[src/rtl/toggle_edge_tracker.sv]
// Per-bit rise/fall detector with a sticky coverage mask and covered-event count.
// Optional build macro TOGGLE_FIRST_HIT_EN: report each event only on its first hit since reset/clear.
module toggle_edge_tracker #(
  parameter int WIDTH = 16,
  parameter int CNT_W = 6
) (
  input  logic                 clock,
  input  logic                 reset,
  input  logic                 en,
  input  logic [WIDTH-1:0]     sig,
  input  logic                 clear,
  output logic [2*WIDTH-1:0]   valid,
  output logic [CNT_W-1:0]     covered_cnt,
  output logic                 all_covered
);

  typedef enum logic {INIT, TRACK} state_t;

  state_t             state_reg;
  logic [WIDTH-1:0]   prev_reg;
  logic [2*WIDTH-1:0] seen_reg;

  logic               sample_live;
  logic [WIDTH-1:0]   rise;
  logic [WIDTH-1:0]   fall;
  logic [2*WIDTH-1:0] hits;
  logic [2*WIDTH-1:0] seen_base;
  logic [2*WIDTH-1:0] seen_next;
  logic [2*WIDTH-1:0] report_next;
  logic [CNT_W-1:0]   cnt_next;
  logic               all_next;

  // Edges only count once a priming sample exists and the current cycle is enabled.
  assign sample_live = en && (state_reg == TRACK);

  generate
    for (genvar gi = 0; gi < WIDTH; gi++) begin : g_edge
      assign rise[gi] = sample_live & ~prev_reg[gi] &  sig[gi];
      assign fall[gi] = sample_live &  prev_reg[gi] & ~sig[gi];
    end
  endgenerate

  assign hits      = {fall, rise};
  assign seen_base = clear ? '0 : seen_reg;
  assign seen_next = seen_base | hits;

`ifdef TOGGLE_FIRST_HIT_EN
  assign report_next = hits & ~seen_base;
`else
  assign report_next = hits;
`endif

  always_comb begin
    cnt_next = '0;
    for (int i = 0; i < 2*WIDTH; i++) begin
      cnt_next = cnt_next + CNT_W'(seen_next[i]);
    end
  end

  assign all_next = (cnt_next == CNT_W'(2*WIDTH));

  always_ff @(posedge clock) begin
    if (reset) begin
      state_reg   <= INIT;
      prev_reg    <= '0;
      seen_reg    <= '0;
      valid       <= '0;
      covered_cnt <= '0;
      all_covered <= 1'b0;
    end else begin
      case (state_reg)
        INIT: begin
          if (en) begin
            prev_reg  <= sig;
            state_reg <= TRACK;
          end
        end
        TRACK: begin
          if (en) begin
            prev_reg <= sig;
          end
        end
        default: state_reg <= INIT;
      endcase
      seen_reg    <= seen_next;
      valid       <= report_next;
      covered_cnt <= cnt_next;
      all_covered <= all_next;
    end
  end

endmodule

[config.mk]
export PLATFORM = ihp-sg13g2
export DESIGN_NAME = toggle_edge_tracker
export DESIGN_NICKNAME = d
export VERILOG_FILES = /design/src/rtl/toggle_edge_tracker.sv
export SDC_FILE = /design/constraint.sdc
export NUM_CORES = 1
export LEC_CHECK = 0
export ABC_AREA = 1
export BUFFER_PORTS_ARGS = -buffer_cell sg13g2_buf_4
export CELL_PAD_IN_SITES_DETAIL_PLACEMENT = 0
export CELL_PAD_IN_SITES_GLOBAL_PLACEMENT = 1
export CORE_AREA = 18 18 157 160
export DETAILED_ROUTE_END_ITERATION = 10
export DIE_AREA = 0 0 175 178
export GPL_ROUTABILITY_DRIVEN = 0
export PLACE_DENSITY = 0.77
export SLEW_MARGIN = 40
export SYNTH_ARGS = -nofsm -noshare
export SYNTH_HDL_FRONTEND = slang
export SYNTH_SLANG_ARGS = --single-unit
[constraint.sdc]
create_clock -name clock -period 3 [get_ports clock]
set_input_delay 0 -clock clock [delete_from_list [all_inputs] [get_ports clock]]
set_output_delay 0 -clock clock [all_outputs]
set_load 0.02 [all_outputs]
* Word level (Yosys, flattened, before mapping)
Index checks and enable logic that the tools add are counted.
Storage, ports and cells: bits of input ports 20, bits in latches 0, bits in writable memories 0, memory bits (read-only) 0, flip-flop bits (word level) 88, memories 0
Cells by class: div/mod/pow operators 0, add/subtract/negate cells 31, equal/unequal tests 1, $lt $le $gt $ge 0, $mul 0, bitwise logic cells 97, shift-type cells 0, mux-type cells 4, reduce and logical (&&, ||, !) cells 1
Operators with widths (count):
- $add 6x1->6 | 26
- $and 1x1->1 | 64
- $mux 32 | 1
- $not 1->1 | 32
- $or 32x32->32 | 1
- $mux 16 | 1
- $add 5x1->6 | 1
- $eq 6x6->1 const B | 1
- $add 4x1->5 | 1
- $add 3x1->4 | 1
- $add 2x1->3 | 1
- $add 1x1->2 | 1
- $mux 1 | 2
- $logic_and 1x1->1 | 1

* Depth between registers and ports, before layout
Gate-level depths: netlist of run 1.
depth in word-level cells 36, gate-level depth with buffers 33, depth with buffers taken out 32

* Worst setup path before layout of run 1
Ideal clock, no wire load.
path kind flip-flop to flip-flop, from reg state_reg, to reg covered_cnt[4], period minus slack after synthesis 2423 ps, arrival time 2296 ps, path buffers 1, setup slack 577 ps, cell stages (with the launch flop) 28, path through dfrbpq_1 nand2_2 buf_8 o21ai_1 inv_1 nand2_1 nand2_2 xnor2_1 nand3_1 nand2_2 nand2b_1 nand2_1 nand2_1 nand2_2 nand2_1 a21oi_2 inv_1 nand2_1 nand3b_1 and2_2 xnor2_1 xor2_1 xnor2_1 nand2_2 nand2_2 nand3_1 nand2_2 a21oi_2
On the way: cells in the longest elaborated chain, start to end 35, elaborated cells on any way between the ends 97, classes of those cells add/sub: 31; bitwise: 65; reduce/logical: 1
Ends and longest elaborated chain:
- from (decl) | line 19 | state_t state_reg;
- from (signal assigned) | line 64 | state_reg <= INIT;
- from (signal assigned) | line 75 | state_reg <= TRACK;
- from (signal assigned) | line 83 | default: state_reg <= INIT;
- $logic_and 1x1->1 * | line 34 | assign sample_live = en && (state_reg == TRACK);
- $and 1x1->1 (2 in series) | line 38 | assign rise[gi] = sample_live & ~prev_reg[gi] & sig[gi];
- $or 32x32->32 * | line 45 | assign seen_next = seen_base | hits;
- $add 1x1->2 | line 56 | cnt_next = cnt_next + CNT_W'(seen_next[i]);
- $add 2x1->3 | line 56
- $add 3x1->4 | line 56
- $add 4x1->5 | line 56
- $add 5x1->6 | line 56
- $add 6x1->6 (25 in series) | line 56
- $add 6x1->6 * | line 56
- to (signal assigned) | line 87 | covered_cnt <= cnt_next;
- to (decl) | line 13 | output logic [CNT_W-1:0] covered_cnt,
Mark *: on every way between the ends. The rest lies on a longest branch, timed or not. A chain may end at the register's enable or synchronous reset.

* Worst setup path in the final report of run 1
Ends and elaborated chain as after synthesis.

==> flow_metrics.env, run 1 <==
export IMPL_status="complete, but fails checks"
export IMPL_violations="fanout limit"
export IMPL_hpwl_um=12100
export IMPL_critPathLaunchType="register"
export IMPL_yosys_area_top_type_share_pct=50.3
export IMPL_drtPass1Iterations=4
export IMPL_finalClockSkew_ns=0.00355
export IMPL_wire_per_inst_um=19.2
export IMPL_power_density_nw_per_um2=277
export IMPL_grt_pass1_vias=3945
export IMPL_synth_seq_cells=87
export IMPL_drc=0
export IMPL_fin_tns_setup_ns=0
export IMPL_syn_instance_count=570
export IMPL_drive_above_1_share_pct=18.1
export IMPL_initial_core_util_pct=43.6
export IMPL_crit_fanout=6
export IMPL_dieWidth_um=175
export IMPL_synth_distinct_cells=30
export IMPL_max_freq_ghz=0.366
export IMPL_synth_ff_type="dfrbpq_1"
export IMPL_post_route_min_period_ns=2.73
export IMPL_drt_iter0_markers=133
export IMPL_end_kind="register"
export IMPL_mappedNetlistArea_um2=8470
export IMPL_grt_pass1_wl_um=24300
export IMPL_core_area_um2=19400
export IMPL_cts_sinks=87
export IMPL_fanout_violations=1
export IMPL_regArea_um2=4260
export IMPL_maxCapViolCount=0
export IMPL_tap_cells=0
export IMPL_dieArea_um2=31200
export IMPL_postLayoutCellArea_um2=11200
export IMPL_final_nets=793
export IMPL_yosys_area_top_type="dfrbpq_1"
export IMPL_cts_root_buf="buf_8"
export IMPL_synth_warnings=1
export IMPL_postRouteAntennaNets=0
export IMPL_finalSetupViolCount=0
export IMPL_fillerInstances=1069
export IMPL_arrival_ns=2.90
export IMPL_relSlewSlack_pct=89.1
export IMPL_critPathRequiredTime_ns=3.17
export IMPL_area_growth_pct=32.8
export IMPL_rows=37
export IMPL_grt_max_degree=17
export IMPL_clk_latency_ns=0.29
export IMPL_syn_area_per_cell_um2=14.9
export IMPL_clkTransAtPathRegs_ns=0.03
export IMPL_via_count=3903
export IMPL_yosysMostFrequentCell="dfrbpq_1"
export IMPL_place_area_um2=9930
export IMPL_hold_class="in2reg"
export IMPL_finalCritPeriodShare_pct=91.0
export IMPL_grt_ovfl_total=0
export IMPL_cts_tree="built"
export IMPL_multi_input_area_um2=3640
export IMPL_slew_viol_final=0
export IMPL_synth_area_top_cells="dfrbpq_1 (50%), nand2_1 (6.9%), nor2_1 (5.6%)"
export IMPL_rrSetupSlack_ns=0.27
export IMPL_finish_utilization_pct=57.9
export IMPL_clockBufferDepth=2
export IMPL_antenna_found_initial=0
export IMPL_critPathKind="reg2reg"
export IMPL_cts_made_buffers=17
export IMPL_viasPerCell=5.00
export IMPL_yosysSeqAreaShare_pct=50.3
export IMPL_diodes=0
export IMPL_dp_cells=724
export IMPL_synth_commonest_cells="dfrbpq_1 (87), nand2_1 (80), inv_1 (71)"
export IMPL_final_cells=780
export IMPL_io_buffer_count=58
export IMPL_tightestPinTransition_ns=0.274
export IMPL_grt_use_total_pct=6.81
export IMPL_leakage_nw=583
export IMPL_hold_viol=0
export IMPL_routed_wl_um=15000
export IMPL_h_tree_depth=4
export IMPL_ir_drop_uv=3950
export IMPL_io_pins=59
export IMPL_die_height_um=178
-- report_power, final --
part / switching [W] / internal [W]
registers: 0.0000106 / 0.00162
clock network: 0.000362 / 0.000806
logic: 0.000189 / 0.000126
-- cell usage in the layout (no fill, tap or decap) --
cell type	count
inv_1	79
nand3b_1	1
nand2b_1	4
nor2b_1	7
nand2b_2	1
o21ai_1	28
nor3_2	4
buf_16	16
buf_8	3
dfrbpq_1	87
a22oi_1	7
and2_1	22
nor2_2	1
nor2_1	65
buf_1	38
dlygate4sd3_1	18
nor4_1	5
tiehi	87
a21oi_2	9
nand3_1	41
and3_1	7
buf_2	2
and2_2	1
buf_4	59
nor3_1	14
a21oi_1	43
nand2_1	60
xor2_1	5
nand2_2	38
xnor2_1	21
inv_2	3
nor2b_2	3
inv_4	1
-- per-layer routing --
metal | vias up | global-route usage (%) | routed length, um
Metal1 | 2216 | - | -
Metal2 | 1661 | 16.9 | 8120
Metal3 | 26 | 11.1 | 6720
Metal4 | 0 | 0 | 144
Metal5 | - | 0 | 0
-- cell type report --
cell class / instances / area share (%)
Sequential cell: 87 / 37.9
Multi-Input combinational cell: 387 / 32.4
Timing Repair Buffer: 119 / 13.3
Clock buffer: 17 / 6.67
Tie cell: 87 / 5.62
Inverter: 74 / 3.68
Clock inverter: 9 / 0.436
-- through the flow --
| step | hold slack, ns | setup WS, ns | total power, W |
|---|---|---|---|
| detailed placement | 0.155 | 0.158 | 0.00192 |
| CTS | 0.0693 | 0.145 | 0.00312 |
| global route | 0.104 | -0.0132 | 0.00322 |
| finish | 0.0714 | 0.269 | 0.00311 |
| floorplan | 0.0607 | 0.577 | 0.00185 |
| global placement | 0.154 | 0.266 | 0.00192 |
-- kinds of logic (layout without fill, tap and decap cells) --
| group | count (synthesis) | after routing | synth area share, % |
|---|---|---|---|
| XOR/XNOR | 26 | 26 | 4.46 |
| buffers and inverters | 95 | 219 | 7.61 |
| AO/OA/AOI/OAI | 87 | 87 | 9.92 |
| AND/OR/NAND/NOR | 274 | 274 | 27.6 |
| flip-flops | 87 | 87 | 50.3 |
| other | 1 | 87 | 0.0857 |
-- worst max-delay path: stages, from the launching register on --
cell	delay (ns)
dfrbpq_1	0.19
nand2_2	0.13
buf_8	0.12
o21ai_1	0.14
nand2_1	0.10
nand3_1	0.08
nand3_1	0.14
a21oi_2	0.13
xor2_1	0.17
nand2_1	0.09
nand2_2	0.05
nand2_2	0.07
a21oi_2	0.08
nor2_2	0.05
xnor2_1	0.11
xnor2_1	0.14
xnor2_1	0.14
xor2_1	0.17
xnor2_1	0.16
nand2_2	0.08
nand2_2	0.05
nand2_2	0.06
nand2_2	0.04
nand2_2	0.05
a21oi_2	0.06
-- timing repair --
item / CTS / global route
setup buffers: 0 / 12
hold buffers: 18 / 0
gates resized for setup: 0 / 34
hold endpoints to repair: 43 / 0
endpoints found under the setup margin: 0 / 4
-- final timing paths --
check,endpoint,from,depth (start not counted)
worst max-delay path,covered_cnt[4],state_reg,24
worst min-delay path,seen_reg[13],clear,4
worst max register to register,covered_cnt[4],state_reg,24
worst min register to register,state_reg,state_reg,2
No activity file was read; power rests on OpenSTA's default activity.
==> run 2: changes to the inputs <==
--- a/config.mk
+++ b/config.mk
@@ -5,15 +5,15 @@
 export SDC_FILE = /design/constraint.sdc
 export NUM_CORES = 1
 export LEC_CHECK = 0
-export ABC_AREA = 1
 export BUFFER_PORTS_ARGS = -buffer_cell sg13g2_buf_4
 export CELL_PAD_IN_SITES_DETAIL_PLACEMENT = 0
 export CELL_PAD_IN_SITES_GLOBAL_PLACEMENT = 1
 export CORE_AREA = 18 18 157 160
+export CTS_CLUSTER_DIAMETER = 80
 export DETAILED_ROUTE_END_ITERATION = 10
 export DIE_AREA = 0 0 175 178
 export GPL_ROUTABILITY_DRIVEN = 0
-export PLACE_DENSITY = 0.77
+export PLACE_DENSITY = 0.87
 export SLEW_MARGIN = 40
 export SYNTH_ARGS = -nofsm -noshare
 export SYNTH_HDL_FRONTEND = slang
==> run 2 against run 1 <==
Against the previous run:
- the run still ends with fanout limit unresolved
- clock power hardly changed
- non-clock buffer count stayed put
- global-route usage is 0.27 points lower
- synthesized cell count is 5.8% lower
- synthesized area is 0.49% higher
- final area is 1.7% lower
- sequential power hardly changed
- count of clock-buffer cells in the layout stayed put
- clock skew is 0.0031 ns higher
- highest routed layer unchanged
==> flow_metrics.env, run 2 <==
export IMPL_status="complete, but fails checks"
export IMPL_violations="fanout limit"
export IMPL_rows=37
export IMPL_yosysMostFrequentCell="dfrbpq_1"
export IMPL_wl_metal2_um=7960
export IMPL_drc=0
export IMPL_grt_pass1_wl_um=23300
export IMPL_p_seq_share_pct=51.8
export IMPL_regArea_um2=4260
export IMPL_grt_ovfl_total=0
export IMPL_mappedNetlistArea_um2=8510
export IMPL_synth_warnings=1
export IMPL_crit_fanout=7
export IMPL_core_area_um2=19400
export IMPL_synth_seq_cells=87
export IMPL_wl_metal3_um=6600
export IMPL_pre_cts_slack_ns=0.148
export IMPL_clk_latency_ns=0.29
export IMPL_die_height_um=178
export IMPL_h_tree_depth=4
export IMPL_dieWidth_um=175
export IMPL_tap_cells=0
export IMPL_maxCapViolCount=0
export IMPL_hold_class="in2reg"
export IMPL_final_cells=732
export IMPL_finalSetupViolCount=0
export IMPL_io_pins=59
export IMPL_syn_area_per_cell_um2=15.8
export IMPL_grt_max_degree=17
export IMPL_critPathLaunchType="register"
export IMPL_layout_common_cells="dfrbpq_1 (87), tiehi (87), nor2_1 (64), buf_4 (58), nand2_1 (57)"
export IMPL_antenna_found_initial=0
export IMPL_diodes=0
export IMPL_synth_area_top_cells="dfrbpq_1 (50%), xnor2_1 (5.8%), nor2_1 (5.5%)"
export IMPL_power_density_nw_per_um2=285
export IMPL_max_freq_ghz=0.356
export IMPL_clkTransAtPathRegs_ns=0.03
export IMPL_end_kind="register"
export IMPL_cts_sinks=87
export IMPL_wire_per_inst_um=20.1
export IMPL_combPwrFrac_pct=10.9
export IMPL_initial_core_util_pct=43.9
export IMPL_ir_drop_uv=3560
export IMPL_yosysSeqAreaShare_pct=50.1
export IMPL_swShare_pct=17.9
export IMPL_io_buffer_count=58
export IMPL_synth_ff_type="dfrbpq_1"
export IMPL_cts_made_buffers=17
export IMPL_viasPerCell=5.20
export IMPL_hold_viol=0
export IMPL_post_route_min_period_ns=2.81
export IMPL_yosys_area_top_type="dfrbpq_1"
export IMPL_cts_root_buf="buf_8"
export IMPL_tightestPinTransition_ns=0.384
export IMPL_critPathRequiredTime_ns=3.17
export IMPL_fanout_violations=1
export IMPL_drive_above_1_share_pct=11.6
export IMPL_clockBufferDepth=2
export IMPL_grt_use_total_pct=6.54
export IMPL_grt_pass1_vias=3771
export IMPL_slew_viol_final=0
export IMPL_hpwl_um=11300
export IMPL_intPower_w=0.00258
export IMPL_yosys_area_top_type_share_pct=50.1
export IMPL_relSlewSlack_pct=84.7
export IMPL_drt_iter0_markers=181
export IMPL_finalCritPeriodShare_pct=93.5
export IMPL_critPathKind="reg2reg"
export IMPL_routed_wl_um=14700
export IMPL_arrival_ns=2.98
export IMPL_dieArea_um2=31200
export IMPL_timing_hold_ws_ns=0.0804
export IMPL_cts_tree="built"
export IMPL_postRouteAntennaNets=0
export IMPL_syn_instance_count=537
export IMPL_leakage_nw=597
export IMPL_clkPwrFrac_pct=37.2
export IMPL_p_sw_w=0.000564
export IMPL_dp_cells=674
export IMPL_fin_ws_ns=0.194
export IMPL_fillerInstances=1019
export IMPL_finalClockSkew_ns=0.00664
export IMPL_wl_metal4_um=183
export IMPL_via_count=3810
export IMPL_synth_distinct_cells=30
export IMPL_synth_commonest_cells="dfrbpq_1 (87), nor2_1 (64), nand2_1 (57)"
export IMPL_final_nets=745
export IMPL_drtPass1Iterations=4
export IMPL_multi_input_area_um2=3770
export IMPL_area_growth_pct=29.8
[run 2: changes by cell type in the layout (fill, tap and decap cells not counted), sizes merged, moves of 19 or more]
cell,before,now
nor2b,10,30
a21oi,52,33
nand2,98,59
nand3,41,8
and2,23,4
inv,83,32
nand2b,5,39
[run 2: repair_timing]
action,in CTS,in global routing
setup buffers,0,14
resized for setup,0,1
endpoints found under the setup margin,0,4
hold endpoints to repair,49,0
hold buffers,18,0
[run 2: final timing paths]
path / startpoint / endpoint / slack, ns / cells after the start
worst max-delay path: state_reg / covered_cnt[4] / 0.19 / 17
worst max register to register: state_reg / covered_cnt[4] / 0.19 / 17
worst min-delay path: clear / seen_reg[7] / 0.08 / 4
worst min register to register: prev_reg[10] / valid[10] / 0.28 / 1
[run 2: per-layer routing]
layer   global-route usage, %  vias to the layer above  part of all wire, %
Metal2                   16.3                     1664                   54
Metal1                      -                     2109                    -
Metal4                  0.104                        0                  1.2
Metal3                   10.5                       37                   45
Metal5                      0                        -                    0
[run 2: kinds of logic after synthesis]
family	after synthesis	synth area share, %
AO/OA/AOI/OAI	100	11.7
XOR/XNOR	53	9.04
buffers and inverters	59	5.57
flip-flops	87	50.1
multiplexers	6	1.28
other	1	0.0853
AND/OR/NAND/NOR	231	22.3
[run 2: metrics by stage]
stage               TNS (ns)  util [%]  instance area (um^2)  power (W)
detailed placement         0      50.7                  9840    0.00196
global placement           0      50.7                  9840    0.00195
floorplan                  0         -                  9130    0.00187
CTS                        0      56.4                 10900    0.00315
finish                     0      56.9                 11000    0.00315
global route          -0.234      56.9                 11000    0.00325
[run 2: area by class of cell]
type	count	share of cell area [%]
Clock buffer	17	6.78
Clock inverter	9	0.443
Inverter	23	1.18
Multi-Input combinational cell	390	34.1
Sequential cell	87	38.6
Tie cell	87	5.72
Timing Repair Buffer	119	13.2
[run 2: worst max-delay path: stages, from the launching register on]
cell and delay (ns):
dfrbpq_1 0.19, and2_2 0.13, buf_1 0.12, a22oi_1 0.20
xnor2_1 0.14, xnor2_1 0.17, xor2_1 0.20, xnor2_1 0.20
or3_1 0.16, a21oi_1 0.07, o21ai_1 0.15, xnor2_1 0.14
xnor2_1 0.18, o21ai_1 0.17, buf_1 0.13, a21oi_2 0.08
nor2_1 0.09, mux2_1 0.18
[run 2: power by group through the flow]
stage	Sequential [W]	Clock, W	Combinational, W
after detailed placement	0.00165	0	0.000312
final	0.00163	0.00117	0.000344
after global routing	0.00163	0.00124	0.000380
after floorplan	0.00166	0	0.000219
after CTS	0.00163	0.00119	0.000328
after global placement	0.00165	0	0.000306
==> run 3: changes to the inputs <==
==> constraint.sdc (replaced) <==
create_clock -name clock -period 2.8 [get_ports clock]
set_input_delay 0 -clock clock [delete_from_list [all_inputs] [get_ports clock]]
set_output_delay 0 -clock clock [all_outputs]
set_load 0.02 [all_outputs]
==> run 3 against run 2 <==
Against the previous run:
- largest power group unchanged
- worst hold slack gained 0.010 ns
- count of clock-buffer cells in the layout is the same
- register-to-register slack lost 0.05 ns
- final cell count grew 4.4%
- global-route usage grew 0.29 points
- total power grew 7.6%
- first-iteration DRC count shrank 3.3%
- critical path depth is the same
- the run still ends with fanout limit unresolved
- fmax grew 5.7%
- highest routed layer unchanged
- largest cell class unchanged
==> flow_metrics.env, run 3 (synthesis gave the netlist of run 2 again) <==
export IMPL_cts_root_buf="buf_8"
export IMPL_hpwl_um=11800
export IMPL_max_freq_ghz=0.377
export IMPL_swShare_pct=18.0
export IMPL_critPathKind="reg2reg"
export IMPL_io_buffer_count=58
export IMPL_finalClockSkew_ns=0.00887
export IMPL_finish_utilization_pct=58.3
export IMPL_hold_class="in2reg"
export IMPL_slew_viol_final=0
export IMPL_critPathLaunchType="register"
export IMPL_grt_max_degree=17
export IMPL_core_area_um2=19400
export IMPL_violations="fanout limit"
export IMPL_wire_per_inst_um=20.4
export IMPL_tap_cells=0
export IMPL_drt_iter0_markers=175
export IMPL_ir_drop_uv=6370
export IMPL_routed_wl_um=15600
export IMPL_post_route_min_period_ns=2.65
export IMPL_h_tree_depth=4
export IMPL_p_seq_share_pct=51.6
export IMPL_viasPerCell=5.12
export IMPL_tightestPinTransition_ns=0.359
export IMPL_grt_ovfl_total=0
export IMPL_cpMostUsedCell="xnor2_1"
export IMPL_final_nets=777
export IMPL_layout_common_cells="dfrbpq_1 (87), tiehi (87), buf_1 (64), nor2_1 (63), buf_4 (58)"
export IMPL_fin_tns_setup_ns=0
export IMPL_end_kind="register"
export IMPL_dieWidth_um=175
export IMPL_via_count=3914
export IMPL_slowest_delay_ns=0.21
export IMPL_grt_use_total_pct=6.83
export IMPL_leakage_nw=576
export IMPL_dieArea_um2=31200
export IMPL_cts_tree="built"
export IMPL_die_height_um=178
export IMPL_power_density_nw_per_um2=300
export IMPL_combPwrFrac_pct=11.4
export IMPL_path_cells="nand2_2 > o21ai_1 > xor2_1 > xnor2_1 > xor2_1 > xnor2_1 > buf_1 > o21ai_1 > nand2_2 > xor2_1 > xnor2_1 > xnor2_1 > o21ai_1 > buf_2 > a21oi_2 > nor2_1 > mux2_1"
export IMPL_rows=37
export IMPL_crit_family="XOR/XNOR gates"
export IMPL_drc=0
export IMPL_pre_cts_slack_ns=0.00803
export IMPL_status="complete, but fails checks"
export IMPL_finalSetupViolCount=0
export IMPL_crit_fanout=7
export IMPL_fanout_violations=1
export IMPL_io_pins=59
export IMPL_diodes=0
export IMPL_postRouteAntennaNets=0
export IMPL_postLayoutCellArea_um2=11300
export IMPL_fin_ws_ns=0.145
export IMPL_area_growth_pct=32.9
export IMPL_finalCritPeriodShare_pct=94.8
export IMPL_initial_core_util_pct=43.9
export IMPL_clkPwrFrac_pct=36.9
export IMPL_intPower_w=0.00278
export IMPL_grt_pass1_vias=3848
export IMPL_place_area_um2=9900
export IMPL_antenna_found_initial=0
export IMPL_fillerInstances=1055
export IMPL_cts_made_buffers=17
export IMPL_crit_buf_inv=2
export IMPL_drive_above_1_share_pct=12.8
export IMPL_clk_latency_ns=0.29
export IMPL_drtPass1Iterations=5
export IMPL_cts_sinks=87
export IMPL_clockBufferDepth=2
export IMPL_hold_viol=0
export IMPL_rrSetupSlack_ns=0.15
export IMPL_crit_slowest_cell="xor2_1"
export IMPL_maxCapViolCount=0
export IMPL_grt_pass1_wl_um=24400
export IMPL_arrival_ns=2.83
export IMPL_critPathRequiredTime_ns=2.98
export IMPL_clkTransAtPathRegs_ns=0.03
export IMPL_relSlewSlack_pct=85.7
export IMPL_p_sw_w=0.000609
run 3: worst paths after layout:
path / start / endpoint / cells past startpoint
max: state_reg / covered_cnt[4] / 17
min: clear / seen_reg[7] / 4
max reg2reg: state_reg / covered_cnt[4] / 17
min reg2reg: prev_reg[13] / valid[13] / 1
run 3: power by group through the flow:
stage          registers [W]  clock network [W]  logic [W]
2_1_floorplan        0.00177                  0   0.000235
3_3_place_gp         0.00176                  0   0.000331
3_5_place_dp         0.00176                  0   0.000339
4_1_cts              0.00175            0.00127   0.000358
5_1_grt              0.00175            0.00132   0.000429
6_report             0.00175            0.00125   0.000387
run 3: tightest hold or removal path: stages:
cell     delay [ns]
buf_4          0.08
inv_4          0.05
a22oi_1        0.13
nor2_1         0.07
run 3: area by class of cell:
class / count / area (um^2) / share of cell area [%]
flip-flops and latches: 87 / 4260 / 37.7
multi-input cells: 390 / 3790 / 33.5
repair buffers: 151 / 1700 / 15.0
clock buffers: 17 / 749 / 6.62
tie cells: 87 / 631 / 5.58
inverters: 23 / 131 / 1.15
clock inverters: 9 / 49.0 / 0.433
run 3: timing repair:
item | CTS | global route
setup buffers | 0 | 38
hold buffers | 18 | 0
endpoints found under the setup margin | 1 | 4
resized for setup | 0 | 9
endpoints found under the hold margin | 53 | 0
pin swaps | 1 | 37
run 3: per-layer routing:
layer   track usage, %  wire (um)  vias to the layer above
Metal4               0        260                        0
Metal3            10.5       6550                       68
Metal2            17.8       8800                     1671
Metal1               -          -                     2175
Metal5               0          0                        -
run 3: metrics by stage:
step           total power [W]  hold slack [ns]  std cells
2_1_floorplan          0.00201           0.0581        623
3_3_place_gp           0.00209            0.150        682
3_5_place_dp           0.00210            0.148        682
4_1_cts                0.00338           0.0759        726
5_1_grt                0.00350           0.0770        764
6_report               0.00339           0.0909        764
